<file path="src/rtl/hci_core_load_store_splitter_pkg.sv">
// Shared types and defaults for the HCI-core load/store splitter.
// The route bit records which downstream path owns each granted transaction.
package hci_core_load_store_splitter_pkg;

    localparam int unsigned DEFAULT_DW = 32;
    localparam int unsigned DEFAULT_AW = 32;
    localparam int unsigned DEFAULT_BW = 8;
    localparam int unsigned DEFAULT_WW = 32;
    localparam int unsigned DEFAULT_UW = 1;

    typedef enum logic {
        HCI_LS_LOAD  = 1'b0,
        HCI_LS_STORE = 1'b1
    } hci_ls_route_e;

    // Response entry is {r_data, r_opc, r_user}.
    function automatic int unsigned hci_ls_resp_w(input int unsigned dw, input int unsigned uw);
        return dw + 1 + uw;
    endfunction

endpackage

</file>
<file path="src/rtl/hci_core_load_store_splitter_fifo.sv">
// Flop-based FIFO with wrap-bit pointers; head is visible combinationally on o_rdata.
// Pushes while full and pops while empty are dropped; clear_i empties it synchronously.
module hci_ls_fifo #(
    parameter int unsigned WIDTH = 1,
    parameter int unsigned DEPTH = 4
) (
    input  logic             clk_i,
    input  logic             rst_ni,
    input  logic             clear_i,
    input  logic             i_push,
    input  logic [WIDTH-1:0] i_wdata,
    input  logic             i_pop,
    output logic [WIDTH-1:0] o_rdata,
    output logic             o_full,
    output logic             o_empty
);

    localparam int unsigned PW = $clog2(DEPTH);

    logic [DEPTH-1:0][WIDTH-1:0] r_mem;
    logic [PW:0]                 r_wptr;
    logic [PW:0]                 r_rptr;
    logic                        w_push;
    logic                        w_pop;

    assign o_empty = (r_wptr == r_rptr);
    assign o_full  = (r_wptr[PW] != r_rptr[PW]) && (r_wptr[PW-1:0] == r_rptr[PW-1:0]);
    assign o_rdata = r_mem[r_rptr[PW-1:0]];
    assign w_push  = i_push & ~o_full;
    assign w_pop   = i_pop & ~o_empty;

    always_ff @(posedge clk_i or negedge rst_ni) begin
        if (!rst_ni) begin
            r_mem  <= '0;
            r_wptr <= '0;
            r_rptr <= '0;
        end else if (clear_i) begin
            r_wptr <= '0;
            r_rptr <= '0;
        end else begin
            if (w_push) begin
                r_mem[r_wptr[PW-1:0]] <= i_wdata;
                r_wptr                <= r_wptr + (PW+1)'(1);
            end
            if (w_pop) begin
                r_rptr <= r_rptr + (PW+1)'(1);
            end
        end
    end

endmodule

</file>
<file path="src/rtl/hci_core_load_store_splitter.sv">
// Splits one HCI-core initiator onto separate load (wen=1) and store (wen=0) masters and
// returns responses upstream strictly in grant order, buffering whichever path runs ahead.
module hci_core_load_store_splitter
    import hci_core_load_store_splitter_pkg::*;
#(
    parameter int unsigned DW            = DEFAULT_DW,
    parameter int unsigned AW            = DEFAULT_AW,
    parameter int unsigned BW            = DEFAULT_BW,
    parameter int unsigned WW            = DEFAULT_WW,
    parameter int unsigned OW            = 1,
    parameter int unsigned UW            = DEFAULT_UW,
    parameter int unsigned N_OUTSTANDING = 4
) (
    input  logic                     clk_i,
    input  logic                     rst_ni,
    input  logic                     clear_i,
    // upstream initiator
    input  logic                     i_in_req,
    output logic                     o_in_gnt,
    input  logic [AW-1:0]            i_in_add,
    input  logic                     i_in_wen,
    input  logic [DW/BW-1:0]         i_in_be,
    input  logic [DW-1:0]            i_in_data,
    input  logic [OW*(DW/WW)-1:0]    i_in_boffs,
    input  logic [UW-1:0]            i_in_user,
    input  logic                     i_in_lrdy,
    output logic                     o_in_r_valid,
    output logic [DW-1:0]            o_in_r_data,
    output logic                     o_in_r_opc,
    output logic [UW-1:0]            o_in_r_user,
    // load master
    output logic                     o_ld_req,
    input  logic                     i_ld_gnt,
    output logic [AW-1:0]            o_ld_add,
    output logic                     o_ld_wen,
    output logic [DW/BW-1:0]         o_ld_be,
    output logic [DW-1:0]            o_ld_data,
    output logic [OW*(DW/WW)-1:0]    o_ld_boffs,
    output logic [UW-1:0]            o_ld_user,
    output logic                     o_ld_lrdy,
    input  logic                     i_ld_r_valid,
    input  logic [DW-1:0]            i_ld_r_data,
    input  logic                     i_ld_r_opc,
    input  logic [UW-1:0]            i_ld_r_user,
    // store master
    output logic                     o_st_req,
    input  logic                     i_st_gnt,
    output logic [AW-1:0]            o_st_add,
    output logic                     o_st_wen,
    output logic [DW/BW-1:0]         o_st_be,
    output logic [DW-1:0]            o_st_data,
    output logic [OW*(DW/WW)-1:0]    o_st_boffs,
    output logic [UW-1:0]            o_st_user,
    output logic                     o_st_lrdy,
    input  logic                     i_st_r_valid,
    input  logic [DW-1:0]            i_st_r_data,
    input  logic                     i_st_r_opc,
    input  logic [UW-1:0]            i_st_r_user,
    // granted-but-unanswered transactions
    output logic [$clog2(N_OUTSTANDING):0] o_outstanding
);

    localparam int unsigned CW = $clog2(N_OUTSTANDING) + 1;
    localparam int unsigned SW = CW + 1;
    localparam int unsigned RW = hci_ls_resp_w(DW, UW);
    localparam logic [CW-1:0] FULL_CNT = CW'(N_OUTSTANDING);

    hci_ls_route_e          w_route;
    logic                   w_full;
    logic                   w_open;
    logic                   w_sel_gnt;
    logic                   w_grant;
    logic                   w_pop;
    logic [0:0]             w_route_rdata;
    logic                   w_head_idx;
    logic                   w_route_full;
    logic                   w_route_empty;
    logic [1:0]             w_rv;
    logic [1:0][RW-1:0]     w_resp_wdata;
    logic [1:0][RW-1:0]     w_resp_rdata;
    logic [1:0]             w_resp_full;
    logic [1:0]             w_resp_empty;
    logic [CW-1:0]          r_cnt;

    // ---------------- request path (combinational) ----------------
    assign w_route   = i_in_wen ? HCI_LS_LOAD : HCI_LS_STORE;
    assign w_full    = (r_cnt == FULL_CNT);
    assign w_open    = ~w_full & ~clear_i;
    assign w_sel_gnt = (w_route == HCI_LS_LOAD) ? i_ld_gnt : i_st_gnt;
    assign o_in_gnt  = i_in_req & w_sel_gnt & w_open;
    assign w_grant   = o_in_gnt;

    assign o_ld_req   = i_in_req & (w_route == HCI_LS_LOAD) & w_open;
    assign o_st_req   = i_in_req & (w_route == HCI_LS_STORE) & w_open;
    assign o_ld_add   = i_in_add;
    assign o_ld_wen   = i_in_wen;
    assign o_ld_be    = i_in_be;
    assign o_ld_data  = i_in_data;
    assign o_ld_boffs = i_in_boffs;
    assign o_ld_user  = i_in_user;
    assign o_st_add   = i_in_add;
    assign o_st_wen   = i_in_wen;
    assign o_st_be    = i_in_be;
    assign o_st_data  = i_in_data;
    assign o_st_boffs = i_in_boffs;
    assign o_st_user  = i_in_user;
    // The outstanding bound guarantees response buffer space.
    assign o_ld_lrdy  = 1'b1;
    assign o_st_lrdy  = 1'b1;

    // ---------------- grant-order bookkeeping ----------------
    hci_ls_fifo #(.WIDTH(1), .DEPTH(N_OUTSTANDING)) i_route_fifo (
        .clk_i   (clk_i),
        .rst_ni  (rst_ni),
        .clear_i (clear_i),
        .i_push  (w_grant),
        .i_wdata (w_route),
        .i_pop   (w_pop),
        .o_rdata (w_route_rdata),
        .o_full  (w_route_full),
        .o_empty (w_route_empty)
    );

    always_ff @(posedge clk_i or negedge rst_ni) begin
        if (!rst_ni) begin
            r_cnt <= '0;
        end else if (clear_i) begin
            r_cnt <= '0;
        end else if (w_grant & ~w_pop) begin
            r_cnt <= r_cnt + CW'(1);
        end else if (~w_grant & w_pop) begin
            r_cnt <= r_cnt - CW'(1);
        end
    end

    assign o_outstanding = r_cnt;

    // ---------------- per-path response capture ----------------
    assign w_rv         = {i_st_r_valid, i_ld_r_valid};
    assign w_resp_wdata = {{i_st_r_data, i_st_r_opc, i_st_r_user},
                           {i_ld_r_data, i_ld_r_opc, i_ld_r_user}};

    for (genvar p = 0; p < 2; p++) begin : g_path
        logic [CW-1:0] r_await;
        logic [SW-1:0] r_stale;
        logic          w_stale_hit;
        logic          w_take;
        logic          w_path_gnt;

        // Responses owed to transactions dropped by clear_i arrive first; swallow them.
        assign w_stale_hit = (r_stale != '0);
        assign w_take      = w_rv[p] & ~w_stale_hit & ~clear_i;
        assign w_path_gnt  = w_grant & (w_route == hci_ls_route_e'(1'(p)));

        always_ff @(posedge clk_i or negedge rst_ni) begin
            if (!rst_ni) begin
                r_await <= '0;
                r_stale <= '0;
            end else if (clear_i) begin
                r_await <= '0;
                r_stale <= r_stale + SW'(r_await) - SW'(w_rv[p]);
            end else begin
                r_await <= r_await + CW'(w_path_gnt) - CW'(w_rv[p] & ~w_stale_hit);
                if (w_rv[p] & w_stale_hit) begin
                    r_stale <= r_stale - SW'(1);
                end
            end
        end

        hci_ls_fifo #(.WIDTH(RW), .DEPTH(N_OUTSTANDING)) i_resp_fifo (
            .clk_i   (clk_i),
            .rst_ni  (rst_ni),
            .clear_i (clear_i),
            .i_push  (w_take),
            .i_wdata (w_resp_wdata[p]),
            .i_pop   (w_pop & (w_head_idx == 1'(p))),
            .o_rdata (w_resp_rdata[p]),
            .o_full  (w_resp_full[p]),
            .o_empty (w_resp_empty[p])
        );

        a_rv_owed: assert property (@(posedge clk_i) disable iff (!rst_ni)
            w_rv[p] |-> (r_await != '0 || r_stale != '0));
        a_resp_room: assert property (@(posedge clk_i) disable iff (!rst_ni)
            w_take |-> !w_resp_full[p]);
    end

    a_route_room: assert property (@(posedge clk_i) disable iff (!rst_ni)
        w_grant |-> !w_route_full);

    // ---------------- in-order response return ----------------
    assign w_head_idx   = w_route_rdata[0];
    assign o_in_r_valid = ~w_route_empty & ~w_resp_empty[w_head_idx];
    assign w_pop        = o_in_r_valid & i_in_lrdy & ~clear_i;
    assign {o_in_r_data, o_in_r_opc, o_in_r_user} = o_in_r_valid ? w_resp_rdata[w_head_idx] : '0;

endmodule

</file>
<file path="config.mk">
export PLATFORM = asap7
export DESIGN_NAME = hci_core_load_store_splitter
export DESIGN_NICKNAME = d
export VERILOG_FILES = /design/src/rtl/hci_core_load_store_splitter_pkg.sv /design/src/rtl/hci_core_load_store_splitter_fifo.sv /design/src/rtl/hci_core_load_store_splitter.sv
export SDC_FILE = /design/constraint.sdc
export NUM_CORES = 1
export LEC_CHECK = 0
export BUFFER_PORTS_ARGS = -buffer_cell BUFx2_ASAP7_75t_R
export CAP_MARGIN = 20
export CORE_MARGIN = 3
export CORE_UTILIZATION = 55
export CORNER = BC
export DETAILED_ROUTE_END_ITERATION = 12
export GPL_TIMING_DRIVEN = 0
export PLACE_DENSITY = 0.76
export SLEW_MARGIN = 20
export SYNTH_ARGS = -nofsm -noshare
export SYNTH_HDL_FRONTEND = slang
export SYNTH_SLANG_ARGS = --single-unit
</file>
<file path="constraint.sdc">
# times in ps, capacitances in fF
create_clock -name clk_i -period 363 [get_ports clk_i]
set_input_delay 72.6 -clock clk_i [delete_from_list [all_inputs] [get_ports clk_i]]
set_output_delay 72.6 -clock clk_i [all_outputs]
set_load 1 [all_outputs]
</file>
---- Word-level counts from Yosys, hierarchy flattened ----
Cells that the tools add are included.
W data, S select, Z words.
operators by class
  $add $sub $neg .......................... 18
  multiply operators ...................... 0
  div/mod/pow operators ................... 0
  $lt $le $gt $ge ......................... 10
  equal/unequal tests ..................... 10
  shift operators ......................... 0
  mux-type cells .......................... 43
  bitwise logic cells ..................... 46
  reduce and logical (&&, ||, !) cells .... 20
operator list
  kind                   count
  $bwmux W136            2
  $mux W34               7
  $bmux W34 S2           2
  $demux W34 S2          2
  $mux W3                17
  $and A1 B1 Y1          28
  $add A3 B1 Y3 const B  7
  $lt A2 B3 Y1 const B   6
  $mux W4                4
  $reduce_bool A2 Y1     8
  $not A1 Y1             14
  $eq A3 B3 Y1           3
  $add A4 B3 Y4          2
  $reduce_bool A4 Y1     2
  $sub A4 B1 Y4          2
  $sub A4 B1 Y4 const B  2
  $add A3 B1 Y3          2
  $and A1 B3 Y3          2
  $eq A2 B2 Y1           3
  $ge A2 B1 Y1 const B   3
  $logic_and A1 B1 Y1    6
  $mux W1                6
  $not A1 Y3             2
  $reduce_and A2 Y1      3
  9 further kinds        12
word-level totals
  flip-flop bits (word level) ............. 311
  latch bits .............................. 0
  RAM bits ................................ 0
  ROM bits ................................ 0
  output and inout bits ................... 185
  memories kept ........................... 0

---- Depth between registers and ports, before layout ----
Gate-level depths: netlist of run 1.
  depth after elaboration ................. 12
  mapped depth ............................ 12

---- Hierarchy ----
Synthesis of run 1 repeated with hierarchy kept, for this count alone.
second synthesis, totals
  cells, all modules ...................... 2,148
  area, all modules ....................... 271.815 um^2
modules (own cells, without submodules)
  module                                    times used  cells each  area an instance (um^2)
  hci_ls_fifo at g_path[0].i_resp_fifo ...  2           829         109.773
  hci_core_load_store_splitter              1           408         41.261
  hci_ls_fifo at i_route_fifo               1           82          11.008

---- Worst setup path after synthesis of run 1 ----
No wires, ideal clock.
  path type ............................... input-to-reg
  from .................................... in clear_i
  to ...................................... reg r_cnt[2] (netlist: o_outstanding[2])
  library setup time ...................... 14.7 ps
  data arrival time ....................... 280.2 ps
  required time ........................... 348.3 ps
  slack ................................... 68.0 ps
  stages on the path ...................... 12
  buffers on the path ..................... 1
  path through ............................ INVx1 -> OA211x2 -> BUFx2 -> NAND2x1 -> INVx1 -> OA31x2 -> INVx1 -> FAx1 -> INVx1 -> OA31x2 -> AO32x1 -> AO21x1
between the ends
  cells in the longest elaborated chain, start to end .. 6
  elaborated cells between the ends (all ways) .. 11
  those cells by class .................... mux (2); bitwise (8); reduce/logical (1)
ends and longest elaborated chain
  item                                                  line                                                                      text
  from (decl)                                           hci_core_load_store_splitter.sv:16                                        input logic clear_i,
  $not A1 Y1 (no line) *                                --
  $and A1 B1 Y1 *                                       hci_core_load_store_splitter.sv:88                                        assign w_open = ~w_full & ~clear_i;
  $and A1 B1 Y1 *                                       hci_core_load_store_splitter.sv:90                                        assign o_in_gnt = i_in_req & w_sel_gnt & w_open;
  net o_in_gnt                                          hci_core_load_store_splitter.sv:19                                        output logic o_in_gnt,
  $and A1 B1 Y1 / $not A1 Y1 (equally long branches)    hci_core_load_store_splitter.sv:129, hci_core_load_store_splitter.sv:131
  $mux W3 / $and A1 B1 Y1 (equally long branches)       hci_core_load_store_splitter.sv:129, hci_core_load_store_splitter.sv:131
  $mux W3 / $reduce_bool A3 Y1 (equally long branches)  --
  to (signal assigned)                                  hci_core_load_store_splitter.sv:130                                       r_cnt <= r_cnt + CW'(1);
  to (signal assigned)                                  hci_core_load_store_splitter.sv:132                                       r_cnt <= r_cnt - CW'(1);
  to (decl)                                             hci_core_load_store_splitter.sv:83                                        logic [CW-1:0] r_cnt;
Mark *: on every way through the listed nets, which the timed path passes. The rest lies on a longest branch.
A chain may end at the register's enable or synchronous reset.

---- Final worst setup path of run 1 ----
  from .................................... reg g_path[0].i_resp_fifo.r_wptr[2]
  to ...................................... out o_in_r_data[21]
between the ends
  cells in the longest elaborated chain, start to end .. 6
ends and longest elaborated chain
  item                                        line                                     text
  from (decl)                                 hci_core_load_store_splitter_fifo.sv:21  logic [PW:0] r_wptr;
  from (signal assigned)                      hci_core_load_store_splitter_fifo.sv:43  r_wptr <= r_wptr + (PW+1)'(1);
  $eq A3 B3 Y1                                hci_core_load_store_splitter_fifo.sv:26  assign o_empty = (r_wptr == r_rptr);
  $mux W1 (implied by the code) (2 in a row)  hci_core_load_store_splitter.sv:193      assign o_in_r_valid = ~w_route_empty & ~w_resp_empty[w_head_idx];
  $not A1 Y1                                  hci_core_load_store_splitter.sv:193
  $and A1 B1 Y1                               hci_core_load_store_splitter.sv:193
  $mux W34                                    hci_core_load_store_splitter.sv:195      assign {o_in_r_data, o_in_r_opc, o_in_r_user} = o_in_r_valid ? w_resp_rdata[w_head_idx] : '0;
  to (decl)                                   hci_core_load_store_splitter.sv:28       output logic [DW-1:0] o_in_r_data,
No other way between the ends. The select of a mux whose other input is x is not followed.

==> impl_metrics.env, run 1 <==
export IMPL_rsz0062_at_grt="yes"
export IMPL_critPathMaxFanout=6
export IMPL_h_tree_depth=1
export IMPL_final_area_um2=307
export IMPL_relSlewSlack_pct=26.1
export IMPL_drive_above_1_share_pct=40.8
export IMPL_drc=0
export IMPL_slew_viol_final=0
export IMPL_arrival_ps=291
export IMPL_drv_cap=0
export IMPL_regArea_um2=118
export IMPL_finalNetCount=2611
export IMPL_fin_crit_ps=364
export IMPL_grt_usage_pct=10.6
export IMPL_worst_ep_required_time_ps=290
export IMPL_synth_top_cell_by_area="DFFASRHQNx1"
export IMPL_worst_ir_drop_vdd_mv=7.48
export IMPL_cts_buffers=18
export IMPL_antenna_cells=0
export IMPL_die_w_um=27.7
export IMPL_start_util_pct=56.1
export IMPL_dpl_instance_area_um2=297
export IMPL_n_fill_cell=2508
export IMPL_crit_chain="XOR2x2 > OR3x2 > OR3x1 > AND3x4 > BUFx6f > OA211x2 > BUFx3"
export IMPL_synth_common_cells="311 x DFFASRHQNx1, 254 x NAND2x1, 219 x BUFx2"
export IMPL_clk_latency_ps=69
export IMPL_yosys_cell_types_count=35
export IMPL_die_area_um2=768
export IMPL_yosys_area_top_type_share_pct=45.5
export IMPL_finalClockSkew_ps=7.55
export IMPL_numClockSinks=311
export IMPL_cts_clk_slew_worst_paths_ps=18
export IMPL_tightest_slew_ps=236
export IMPL_fin_hold_ws_ps=8.72
export IMPL_grt_pass1_wl_um=10300
export IMPL_core_area_um2=462
export IMPL_crit_family="simple AND/OR/NAND/NOR gates"
export IMPL_area_delta_synth_final_pct=18.4
export IMPL_multi_input_area_um2=112
export IMPL_chipHeight_um=27.7
export IMPL_cp_start_kind="flip-flop"
export IMPL_grt_pass1_vias=16900
export IMPL_worst_hold_path_type="in2async"
export IMPL_dp_hpwl_um=5420
export IMPL_tritoncts="built"
export IMPL_syn_area_um2=259
export IMPL_clock_path_buffers=3
export IMPL_setup_viol=4
export IMPL_via_per_inst=7.27
export IMPL_period_share_pct=100
export IMPL_cpMaxStageDelayCell="DFFASRHQNx1"
export IMPL_fin_ws_ps=-0.670
export IMPL_yosys_top_cells_area="DFFASRHQNx1 46%, NAND2x1 8.6%, OA211x2 6.4%"
export IMPL_wl_per_cell_um=2.71
export IMPL_power_density_mw_per_mm2=12800
export IMPL_synthCells=1847
export IMPL_grt_max_degree=102
export IMPL_crit_path_end_kind="output port"
export IMPL_yosys_register_bits=311
export IMPL_gp_congestion=0.578
export IMPL_criticalPathCategory="reg2out"
export IMPL_ys_seq_area_share_pct=45.5
export IMPL_firstDrtPassIters=4
export IMPL_leakagePower_nw=191
export IMPL_slowest_delay_ps=52
export IMPL_ios=333
export IMPL_ys_async_sr_fraction_pct=100
export IMPL_finalSetupTns_ps=-1.55
export IMPL_violations="setup timing"
export IMPL_hold_violations=0
export IMPL_ant_nets=0
export IMPL_num_vias=19100
export IMPL_rows=79
export IMPL_synth_main_ff_cell="DFFASRHQNx1"
export IMPL_pre_cts_ws_ps=29.3
export IMPL_avgSynthCellArea_um2=0.140
export IMPL_clock_fmax_mhz=2750
export IMPL_numPortBuffers=259
export IMPL_synth_warnings=1
export IMPL_path_buf_inv=2
export IMPL_drt_total_wl_um=7100
export IMPL_drt_iter0_markers=476
export IMPL_cts_root_buf="BUFx8"
export IMPL_yosysMostFrequentCell="DFFASRHQNx1"
export IMPL_finalPower_mw=3.92
export IMPL_status="finished, violations left"
export IMPL_overflow=0
-- cell families (layout without fill, tap and decap cells) --
logic type / Yosys count / after routing / share of synthesized area [%]
simple gates: 559 / 560 / 19.3
compound gates: 527 / 527 / 21.2
buf+inv: 406 / 712 / 11.2
flops: 311 / 311 / 45.5
xor+xnor: 36 / 36 / 2.23
fa+ha+maj: 7 / 7 / 0.551
other cells: 1 / 313 / 0.0169
-- routing by layer --
metal / up-vias / track usage [%] / share of wire, % / wire length [µm]
M7: - / 0 / 0 / 0
M6: 0 / 0 / 0.042 / 3
M5: 2 / 3.49 / 5.6 / 399
M4: 219 / 4.90 / 17 / 1210
M3: 1595 / 20.6 / 46 / 3250
M2: 10400 / 23.3 / 31 / 2230
M1: 6825 / - / - / -
-- metrics by stage --
stage,util [%],std cells
final,66.4,2624
after global routing,66.4,2624
after global placement,64.1,2576
after CTS,66.3,2622
after floorplan,-,2159
after detailed placement,64.4,2579
-- final timing paths --
path	startpoint	to	slack [ps]	cells after the start
setup / recovery	g_path[0].i_resp_fifo.r_wptr[2]$_DFFE_PN0P_	o_in_r_data[21]	-0.7	7
hold / removal	rst_ni	g_path[0].i_resp_fifo.r_mem[41]$_DFFE_PN0P_	9	1
setup reg to reg	i_route_fifo.r_rptr[1]$_DFFE_PN0P_	o_outstanding[2]$_DFFE_PN0P_	75	12
hold reg to reg	o_outstanding[1]$_DFFE_PN0P_	o_outstanding[1]$_DFFE_PN0P_	48	1
max in group asynchronous	rst_ni	g_path[1].i_resp_fifo.r_mem[90]$_DFFE_PN0P_	169	4
min in group clk_i	i_ld_r_data[21]	g_path[0].i_resp_fifo.r_mem[91]$_DFFE_PN0P_	18	2
-- state kept, by name (all words and copies together) (netlist names) --
| signal | flops |
|---|---|
| o_outstanding | 3 |
| i_route_fifo.r_rptr | 3 |
| i_route_fifo.r_wptr | 3 |
| g_path.r_stale | 8 |
| g_path.i_resp_fifo.r_mem | 272 |
| g_path.i_resp_fifo.r_wptr | 6 |
| g_path.r_await | 6 |
| g_path.i_resp_fifo.r_rptr | 6 |
| i_route_fifo.r_mem | 4 |
-- cells in the final DEF, fill, tap and decap left out, drive strengths merged, types with 22 or more instances in the layout --
| cell type | Yosys | layout |
|---|---|---|
| OA21 | 148 | 148 |
| OR3 | 47 | 47 |
| INV | 131 | 134 |
| DFFASRHQN | 311 | 311 |
| OA211 | 143 | 143 |
| NOR2 | 150 | 150 |
| BUF | 275 | 577 |
| OAI21 | 40 | 40 |
| AND3 | 24 | 25 |
| AO21 | 181 | 181 |
| OR2 | 42 | 42 |
| NAND2 | 254 | 254 |
| AND2 | 22 | 22 |
| TIEHI | 1 | 313 |
-- timing repair --
| item | in CTS | in global routing |
|---|---|---|
| setup endpoints to repair | 35 | 34 |
| resized for setup | 27 | 40 |
| hold buffers | 0 | 0 |
| cloned | 2 | 1 |
| pin swaps | 6 | 17 |
| setup buffers | 13 | 2 |
-- worst reg2reg max path: stages, from the launching register on --
cell and delay (ps):
DFFASRHQNx1 39, BUFx3 19, BUFx3 15, XOR2x2 19, OR3x2 31, NAND3x1 31
OA31x2 32, INVx1 10, FAx1 21, INVx1 9, OA31x2 21, AO32x1 23
AO21x1 15
-- power breakdown --
part	total [mW]	switching, mW	internal [mW]
Combinational	1.31	0.543	0.769
Clock	0.960	0.468	0.492
Sequential	1.65	0.191	1.46
Total	3.92	1.20	2.72
-- area by class of cell --
type                    count  area share [%]
plain buffers             272            7.71
clock buffers              26            2.08
clock inverters             4           0.209
inverters                 131            1.88
multi-input cells        1130            36.6
flip-flops and latches    311            38.4
well taps                 158            1.50
tie cells                 313            4.46
repair buffers            279            7.14
Note: power is estimated with default switching activity, not from simulation.
==> run 2: changes to the inputs <==
- BUFFER_PORTS_ARGS: -buffer_cell BUFx2_ASAP7_75t_R -> -buffer_cell BUFx3_ASAP7_75t_R
==> run 2 against run 1 <==
Net effect: the run still ends with setup timing unresolved; via count up 0.51%; utilization up 0.84 points; wire length up 0.42%; sequential power about the same; clock skew about the same; critical path depth up 3; hold slack worse by 0.20 ps; sequential share of layout area down 0.48 points; cell count up 0.11%; critical endpoint is now o_in_r_data[0].
==> impl_metrics.env, run 2 (synthesis gave the netlist of run 1 again) <==
export IMPL_antenna_cells=0
export IMPL_overflow=0
export IMPL_layout_common_cells="313 x TIEHIx1, 311 x DFFASRHQNx1, 304 x BUFx3"
export IMPL_clock_path_buffers=3
export IMPL_cts_root_buf="BUFx8"
export IMPL_numPortBuffers=259
export IMPL_period_share_pct=102
export IMPL_crit_cells=10
export IMPL_finalNetCount=2613
export IMPL_cts_buffers=18
export IMPL_cpMaxStageDelayCell="DFFASRHQNx1"
export IMPL_wl_per_cell_um=2.71
export IMPL_rows=79
export IMPL_fin_crit_ps=370
export IMPL_grt_pass1_wl_um=10400
export IMPL_die_area_um2=768
export IMPL_setup_viol=27
export IMPL_grt_usage_pct=10.7
export IMPL_drt_iter0_markers=490
export IMPL_cp_start_kind="flip-flop"
export IMPL_hold_violations=0
export IMPL_finalPower_mw=3.95
export IMPL_largest_register="g_path.i_resp_fifo.r_mem"
export IMPL_relSlewSlack_pct=24.8
export IMPL_tritoncts="built"
export IMPL_via_per_inst=7.30
export IMPL_worst_ep_required_time_ps=290
export IMPL_power_density_mw_per_mm2=12700
export IMPL_wl_m4_um=1210
export IMPL_r2r_slack_ps=80
export IMPL_cpMostUsedCell="BUFx6f"
export IMPL_slew_viol_final=0
export IMPL_finalClockSkew_ps=7.51
export IMPL_cts_hold_buf=0
export IMPL_r2r_cells=11
export IMPL_pre_cts_ws_ps=30.1
export IMPL_ant_nets=0
export IMPL_crit_path_end_kind="output port"
export IMPL_h_tree_depth=1
export IMPL_r2r_start="i_route_fifo.r_rptr[0]$_DFFE_PN0P_"
export IMPL_cts_clk_slew_worst_paths_ps=17
export IMPL_criticalPathCategory="reg2out"
export IMPL_critPathMaxFanout=6
export IMPL_crit_chain="BUFx3 > NAND2x1 > OA211x2 > NOR2x1 > BUFx6f > BUFx6f > BUFx6f > OR3x1 > OA211x2 > BUFx3"
export IMPL_crit_family="buffers and inverters"
export IMPL_firstDrtPassIters=4
export IMPL_arrival_ps=297
export IMPL_largest_reg_flops=272
export IMPL_fin_ws_ps=-6.76
export IMPL_leakagePower_nw=196
export IMPL_reg2reg_to="o_outstanding[2]$_DFFE_PN0P_"
export IMPL_wl_m2_um=2240
export IMPL_status="finished, violations left"
export IMPL_tightest_slew_ps=241
export IMPL_dp_hpwl_um=5440
export IMPL_gp_congestion=0.582
export IMPL_drc=0
export IMPL_top_regs="g_path.i_resp_fifo.r_mem (272), g_path.r_stale (8)"
export IMPL_worst_ir_drop_vdd_mv=6.90
export IMPL_worst_hold_path_type="in2async"
export IMPL_slowest_delay_ps=40
export IMPL_chipHeight_um=27.7
export IMPL_clock_fmax_mhz=2700
export IMPL_ios=333
export IMPL_grt_max_degree=112
export IMPL_drive_above_1_share_pct=40.8
export IMPL_n_fill_cell=2434
export IMPL_clk_latency_ps=69
export IMPL_die_w_um=27.7
export IMPL_startpoint="i_route_fifo.r_rptr[1]$_DFFE_PN0P_"
export IMPL_numClockSinks=311
export IMPL_wl_m3_um=3290
export IMPL_drv_cap=0
export IMPL_path_buf_inv=5
export IMPL_rsz0062_at_grt="yes"
export IMPL_core_area_um2=462
export IMPL_num_vias=19200
export IMPL_mostFrequentLayoutCell="TIEHIx1"
export IMPL_grt_pass1_vias=16900
export IMPL_area_delta_synth_final_pct=19.9
export IMPL_start_util_pct=56.1
export IMPL_finalSetupTns_ps=-79.1
export IMPL_violations="setup timing"
export IMPL_endpoint="o_in_r_data[0]"
export IMPL_drt_total_wl_um=7130
export IMPL_fin_hold_ws_ps=8.52
run 2: cell types whose count changed in the layout (fill, tap and decap cells not counted), moves of 2 or more:
cell / change
BUFx2: -228
BUFx6f: +5
INVx5: +2
BUFx4f: -2
BUFx3: +225
run 2: metrics by stage:
stage                     util [%]  std cells  instance area, µm²
after floorplan                  -       2159                 273
after CTS                     67.2       2623                 310
after global placement        65.0       2576                 300
after global routing          67.3       2627                 311
after detailed placement      65.2       2579                 301
final                         67.3       2627                 311
run 2: cell type report:
cell class / count / area, µm² / share of cell area (%)
buffer: 273 / 23.9 / 7.69
clock inverter: 6 / 0.525 / 0.169
multi-input combinational: 1130 / 112 / 36.1
tap: 158 / 4.61 / 1.48
tie: 313 / 13.7 / 4.41
sequential: 311 / 118 / 37.9
clock buffer: 25 / 6.36 / 2.05
inverter: 131 / 5.80 / 1.87
timing repair buffer: 280 / 25.7 / 8.27
run 2: how the worst min path moves through the flow:
stage	from	endpoint	slack (ps)
floorplan	o_outstanding[1]$_DFFE_PN0P_	o_outstanding[1]$_DFFE_PN0P_	46
global placement	o_outstanding[1]$_DFFE_PN0P_	o_outstanding[1]$_DFFE_PN0P_	48
detailed placement	g_path[1].i_resp_fifo.r_mem[80]$_DFFE_PN0P_	g_path[1].i_resp_fifo.r_mem[80]$_DFFE_PN0P_	48
CTS	rst_ni	g_path[0].i_resp_fifo.r_mem[9]$_DFFE_PN0P_	11
global route	rst_ni	g_path[0].i_resp_fifo.r_mem[9]$_DFFE_PN0P_	7
finish	rst_ni	g_path[0].i_resp_fifo.r_mem[9]$_DFFE_PN0P_	9
run 2: per-layer routing:
| metal | up-vias | track usage [%] | share of wire [%] |
|---|---|---|---|
| M7 | - | 0 | 0 |
| M4 | 205 | 5.31 | 17 |
| M2 | 10600 | 23.1 | 31 |
| M5 | 0 | 3.35 | 5.5 |
| M6 | 0 | 0 | 0 |
| M3 | 1573 | 20.8 | 46 |
| M1 | 6830 | - | - |
run 2: repair_timing:
action,in CTS,in global routing
hold endpoints to repair,0,0
pin swaps,14,10
setup endpoints to repair,35,34
setup buffers,12,3
resized for setup,34,10
cloned,3,1
run 2: power breakdown:
group | switching, mW | internal, mW | total (mW)
sequential | 0.190 | 1.46 | 1.65
clock | 0.465 | 0.495 | 0.960
combinational | 0.547 | 0.796 | 1.34
==> run 3: changes to the inputs <==
==> constraint.sdc (replaced) <==
# times in ps, capacitances in fF
create_clock -name clk_i -period 363 [get_ports clk_i]
set_input_delay 36.3 -clock clk_i [delete_from_list [all_inputs] [get_ports clk_i]]
set_output_delay 36.3 -clock clk_i [all_outputs]
set_load 1 [all_outputs]
==> run 3 against run 2 <==
Net effect: the run now ends clean; sequential share of layout area is 0.95 points lower; wire length is 0.84% higher; sequential power hardly changed; clock power hardly changed; count of clock-buffer cells in the layout stayed put; sequential cell count stayed put; combinational power hardly changed.
==> impl_metrics.env, run 3 (synthesis gave the netlist of run 1 again) <==
export IMPL_overflow=0
export IMPL_worst_ir_drop_vdd_mv=6.61
export IMPL_start_util_pct=56.1
export IMPL_rows=79
export IMPL_r2r_slack_ps=80
export IMPL_m2_usage_pct=23.5
export IMPL_top_usage_layer="M2"
export IMPL_crit_path_end_kind="output port"
export IMPL_setup_viol=0
export IMPL_criticalPathCategory="reg2out"
export IMPL_core_area_um2=462
export IMPL_clock_path_buffers=3
export IMPL_r2r_start="i_route_fifo.r_rptr[0]$_DFFE_PN0P_"
export IMPL_hold_end="g_path[0].i_resp_fifo.r_mem[125]$_DFFE_PN0P_"
export IMPL_cts_root_buf="BUFx8"
export IMPL_slew_viol_final=0
export IMPL_fin_crit_ps=353
export IMPL_ios=333
export IMPL_finalSetupTns_ps=0
export IMPL_gr_usage_m4_pct=4.81
export IMPL_gp_congestion=0.582
export IMPL_antenna_cells=0
export IMPL_numPortBuffers=259
export IMPL_worstHoldStart="i_ld_r_data[21]"
export IMPL_tightest_slew_ps=216
export IMPL_power_density_mw_per_mm2=12400
export IMPL_drt_iter0_markers=541
export IMPL_hold_path_depth=4
export IMPL_worst_hold_path_type="in2reg"
export IMPL_drive_above_1_share_pct=43.6
export IMPL_r2r_cells=11
export IMPL_die_w_um=27.7
export IMPL_top_regs="g_path.i_resp_fifo.r_mem (272), g_path.r_stale (8)"
export IMPL_h_tree_depth=1
export IMPL_chipHeight_um=27.7
export IMPL_relSlewSlack_pct=32.5
export IMPL_wl_per_cell_um=2.61
export IMPL_grt_usage_pct=10.8
export IMPL_via_per_inst=7.23
export IMPL_clk_latency_ps=67
export IMPL_arrival_ps=317
export IMPL_finalPower_mw=3.96
export IMPL_drc=0
export IMPL_numClockSinks=311
export IMPL_grt_max_degree=112
export IMPL_clock_fmax_mhz=2830
export IMPL_grt_pass1_vias=17500
export IMPL_cts_clk_slew_worst_paths_ps=23
export IMPL_largest_reg_flops=272
export IMPL_cts_buffers=18
export IMPL_die_area_um2=768
export IMPL_worst_ep_required_time_ps=327
export IMPL_n_fill_cell=2443
export IMPL_layout_common_cells="361 x BUFx2, 313 x TIEHIx1, 311 x DFFASRHQNx1"
export IMPL_period_share_pct=97.3
export IMPL_leakagePower_nw=200
export IMPL_drt_total_wl_um=7190
export IMPL_area_delta_synth_final_pct=23.0
export IMPL_reg2reg_to="o_outstanding[2]$_DFFE_PN0P_"
export IMPL_grt_pass1_wl_um=10500
export IMPL_grt_util_m3_pct=21.6
export IMPL_critPathMaxFanout=10
export IMPL_hold_violations=0
export IMPL_largest_register="g_path.i_resp_fifo.r_mem"
export IMPL_tritoncts="built"
export IMPL_num_vias=19900
export IMPL_ant_nets=0
export IMPL_finalNetCount=2741
export IMPL_status="finished, final reports clean"
export IMPL_cp_start_kind="flip-flop"
export IMPL_drv_cap=0
export IMPL_firstDrtPassIters=4
export IMPL_dp_hpwl_um=5440
export IMPL_mostFrequentLayoutCell="BUFx2"
export IMPL_finalClockSkew_ps=6.09
export IMPL_rsz0062_at_grt="no"
-- run 3: cell count changes in the layout (fill, tap and decap cells not counted), sizes merged --
cell and delta:
AND3 -1, BUF +129
-- run 3: power breakdown --
part | switching [mW] | leakage, nW | internal (mW) | total [mW]
clock network | 0.465 | 6.62 | 0.495 | 0.959
logic | 0.548 | 154 | 0.798 | 1.35
registers | 0.191 | 39.3 | 1.46 | 1.65
total | 1.20 | 200 | 2.75 | 3.96
-- run 3: repair_timing --
item,4_1_cts,5_1_grt
endpoints found under the hold margin,334,0
setup buffers,1,3
gates resized for setup,0,4
setup endpoints to repair,18,25
hold buffers,141,0
-- run 3: critical path, cell delays in order, from the launching register on --
cell,delay [ps]
DFFASRHQNx1,40
BUFx3,21
NAND2x1,11
OA211x2,20
BUFx2,21
NOR2x1,14
BUFx3,21
BUFx3,24
OR3x1,28
OA211x2,29
BUFx3,14
-- run 3: how the worst max path moves through the flow --
| stage | start | to | slack [ps] | depth (start not counted) |
|---|---|---|---|---|
| global placement | rst_ni | g_path[1].i_resp_fifo.r_mem[56]$_DFFE_PN0P_ | 32 | 1 |
| CTS | g_path[0].i_resp_fifo.r_wptr[0]$_DFFE_PN0P_ | o_in_r_data[21] | 0.5 | 7 |
| floorplan | i_route_fifo.r_rptr[0]$_DFFE_PN0P_ | o_outstanding[2]$_DFFE_PN0P_ | 102 | 11 |
| finish | i_route_fifo.r_rptr[1]$_DFFE_PN0P_ | o_in_r_data[14] | 10 | 10 |
| detailed placement | clear_i | o_outstanding[2]$_DFFE_PN0P_ | 66 | 13 |
| global route | i_route_fifo.r_rptr[1]$_DFFE_PN0P_ | o_in_r_data[15] | 0.06 | 10 |
-- run 3: through the flow --
step	worst slack, ps	utilization [%]	instance area, µm²	std cells	hold slack, ps
after floorplan	102	-	273	2159	19.4
after global placement	32.4	65.0	300	2576	47.8
after detailed placement	66.4	65.2	301	2579	47.0
after CTS	0.497	68.9	318	2752	0.240
after global routing	0.0635	69.0	319	2755	0.738
final	9.82	69.0	319	2755	3.15
-- run 3: cell type report --
cell class | count | area, µm² | area share (%)
repair buffers | 407 | 34.5 | 10.8
tie cells | 313 | 13.7 | 4.30
multi-input cells | 1129 | 112 | 35.2
well taps | 158 | 4.61 | 1.45
clock inverters | 6 | 0.525 | 0.165
inverters | 131 | 5.73 | 1.80
flip-flops and latches | 311 | 118 | 37.0
clock buffers | 25 | 6.36 | 1.99
plain buffers | 275 | 23.4 | 7.34
-- run 3: routing by layer --
metal | vias to the layer above | routed length (µm)
M7 | - | 0
M6 | 0 | 0
M5 | 2 | 356
M4 | 219 | 1180
M3 | 1716 | 3380
M2 | 10900 | 2270
M1 | 7084 | -
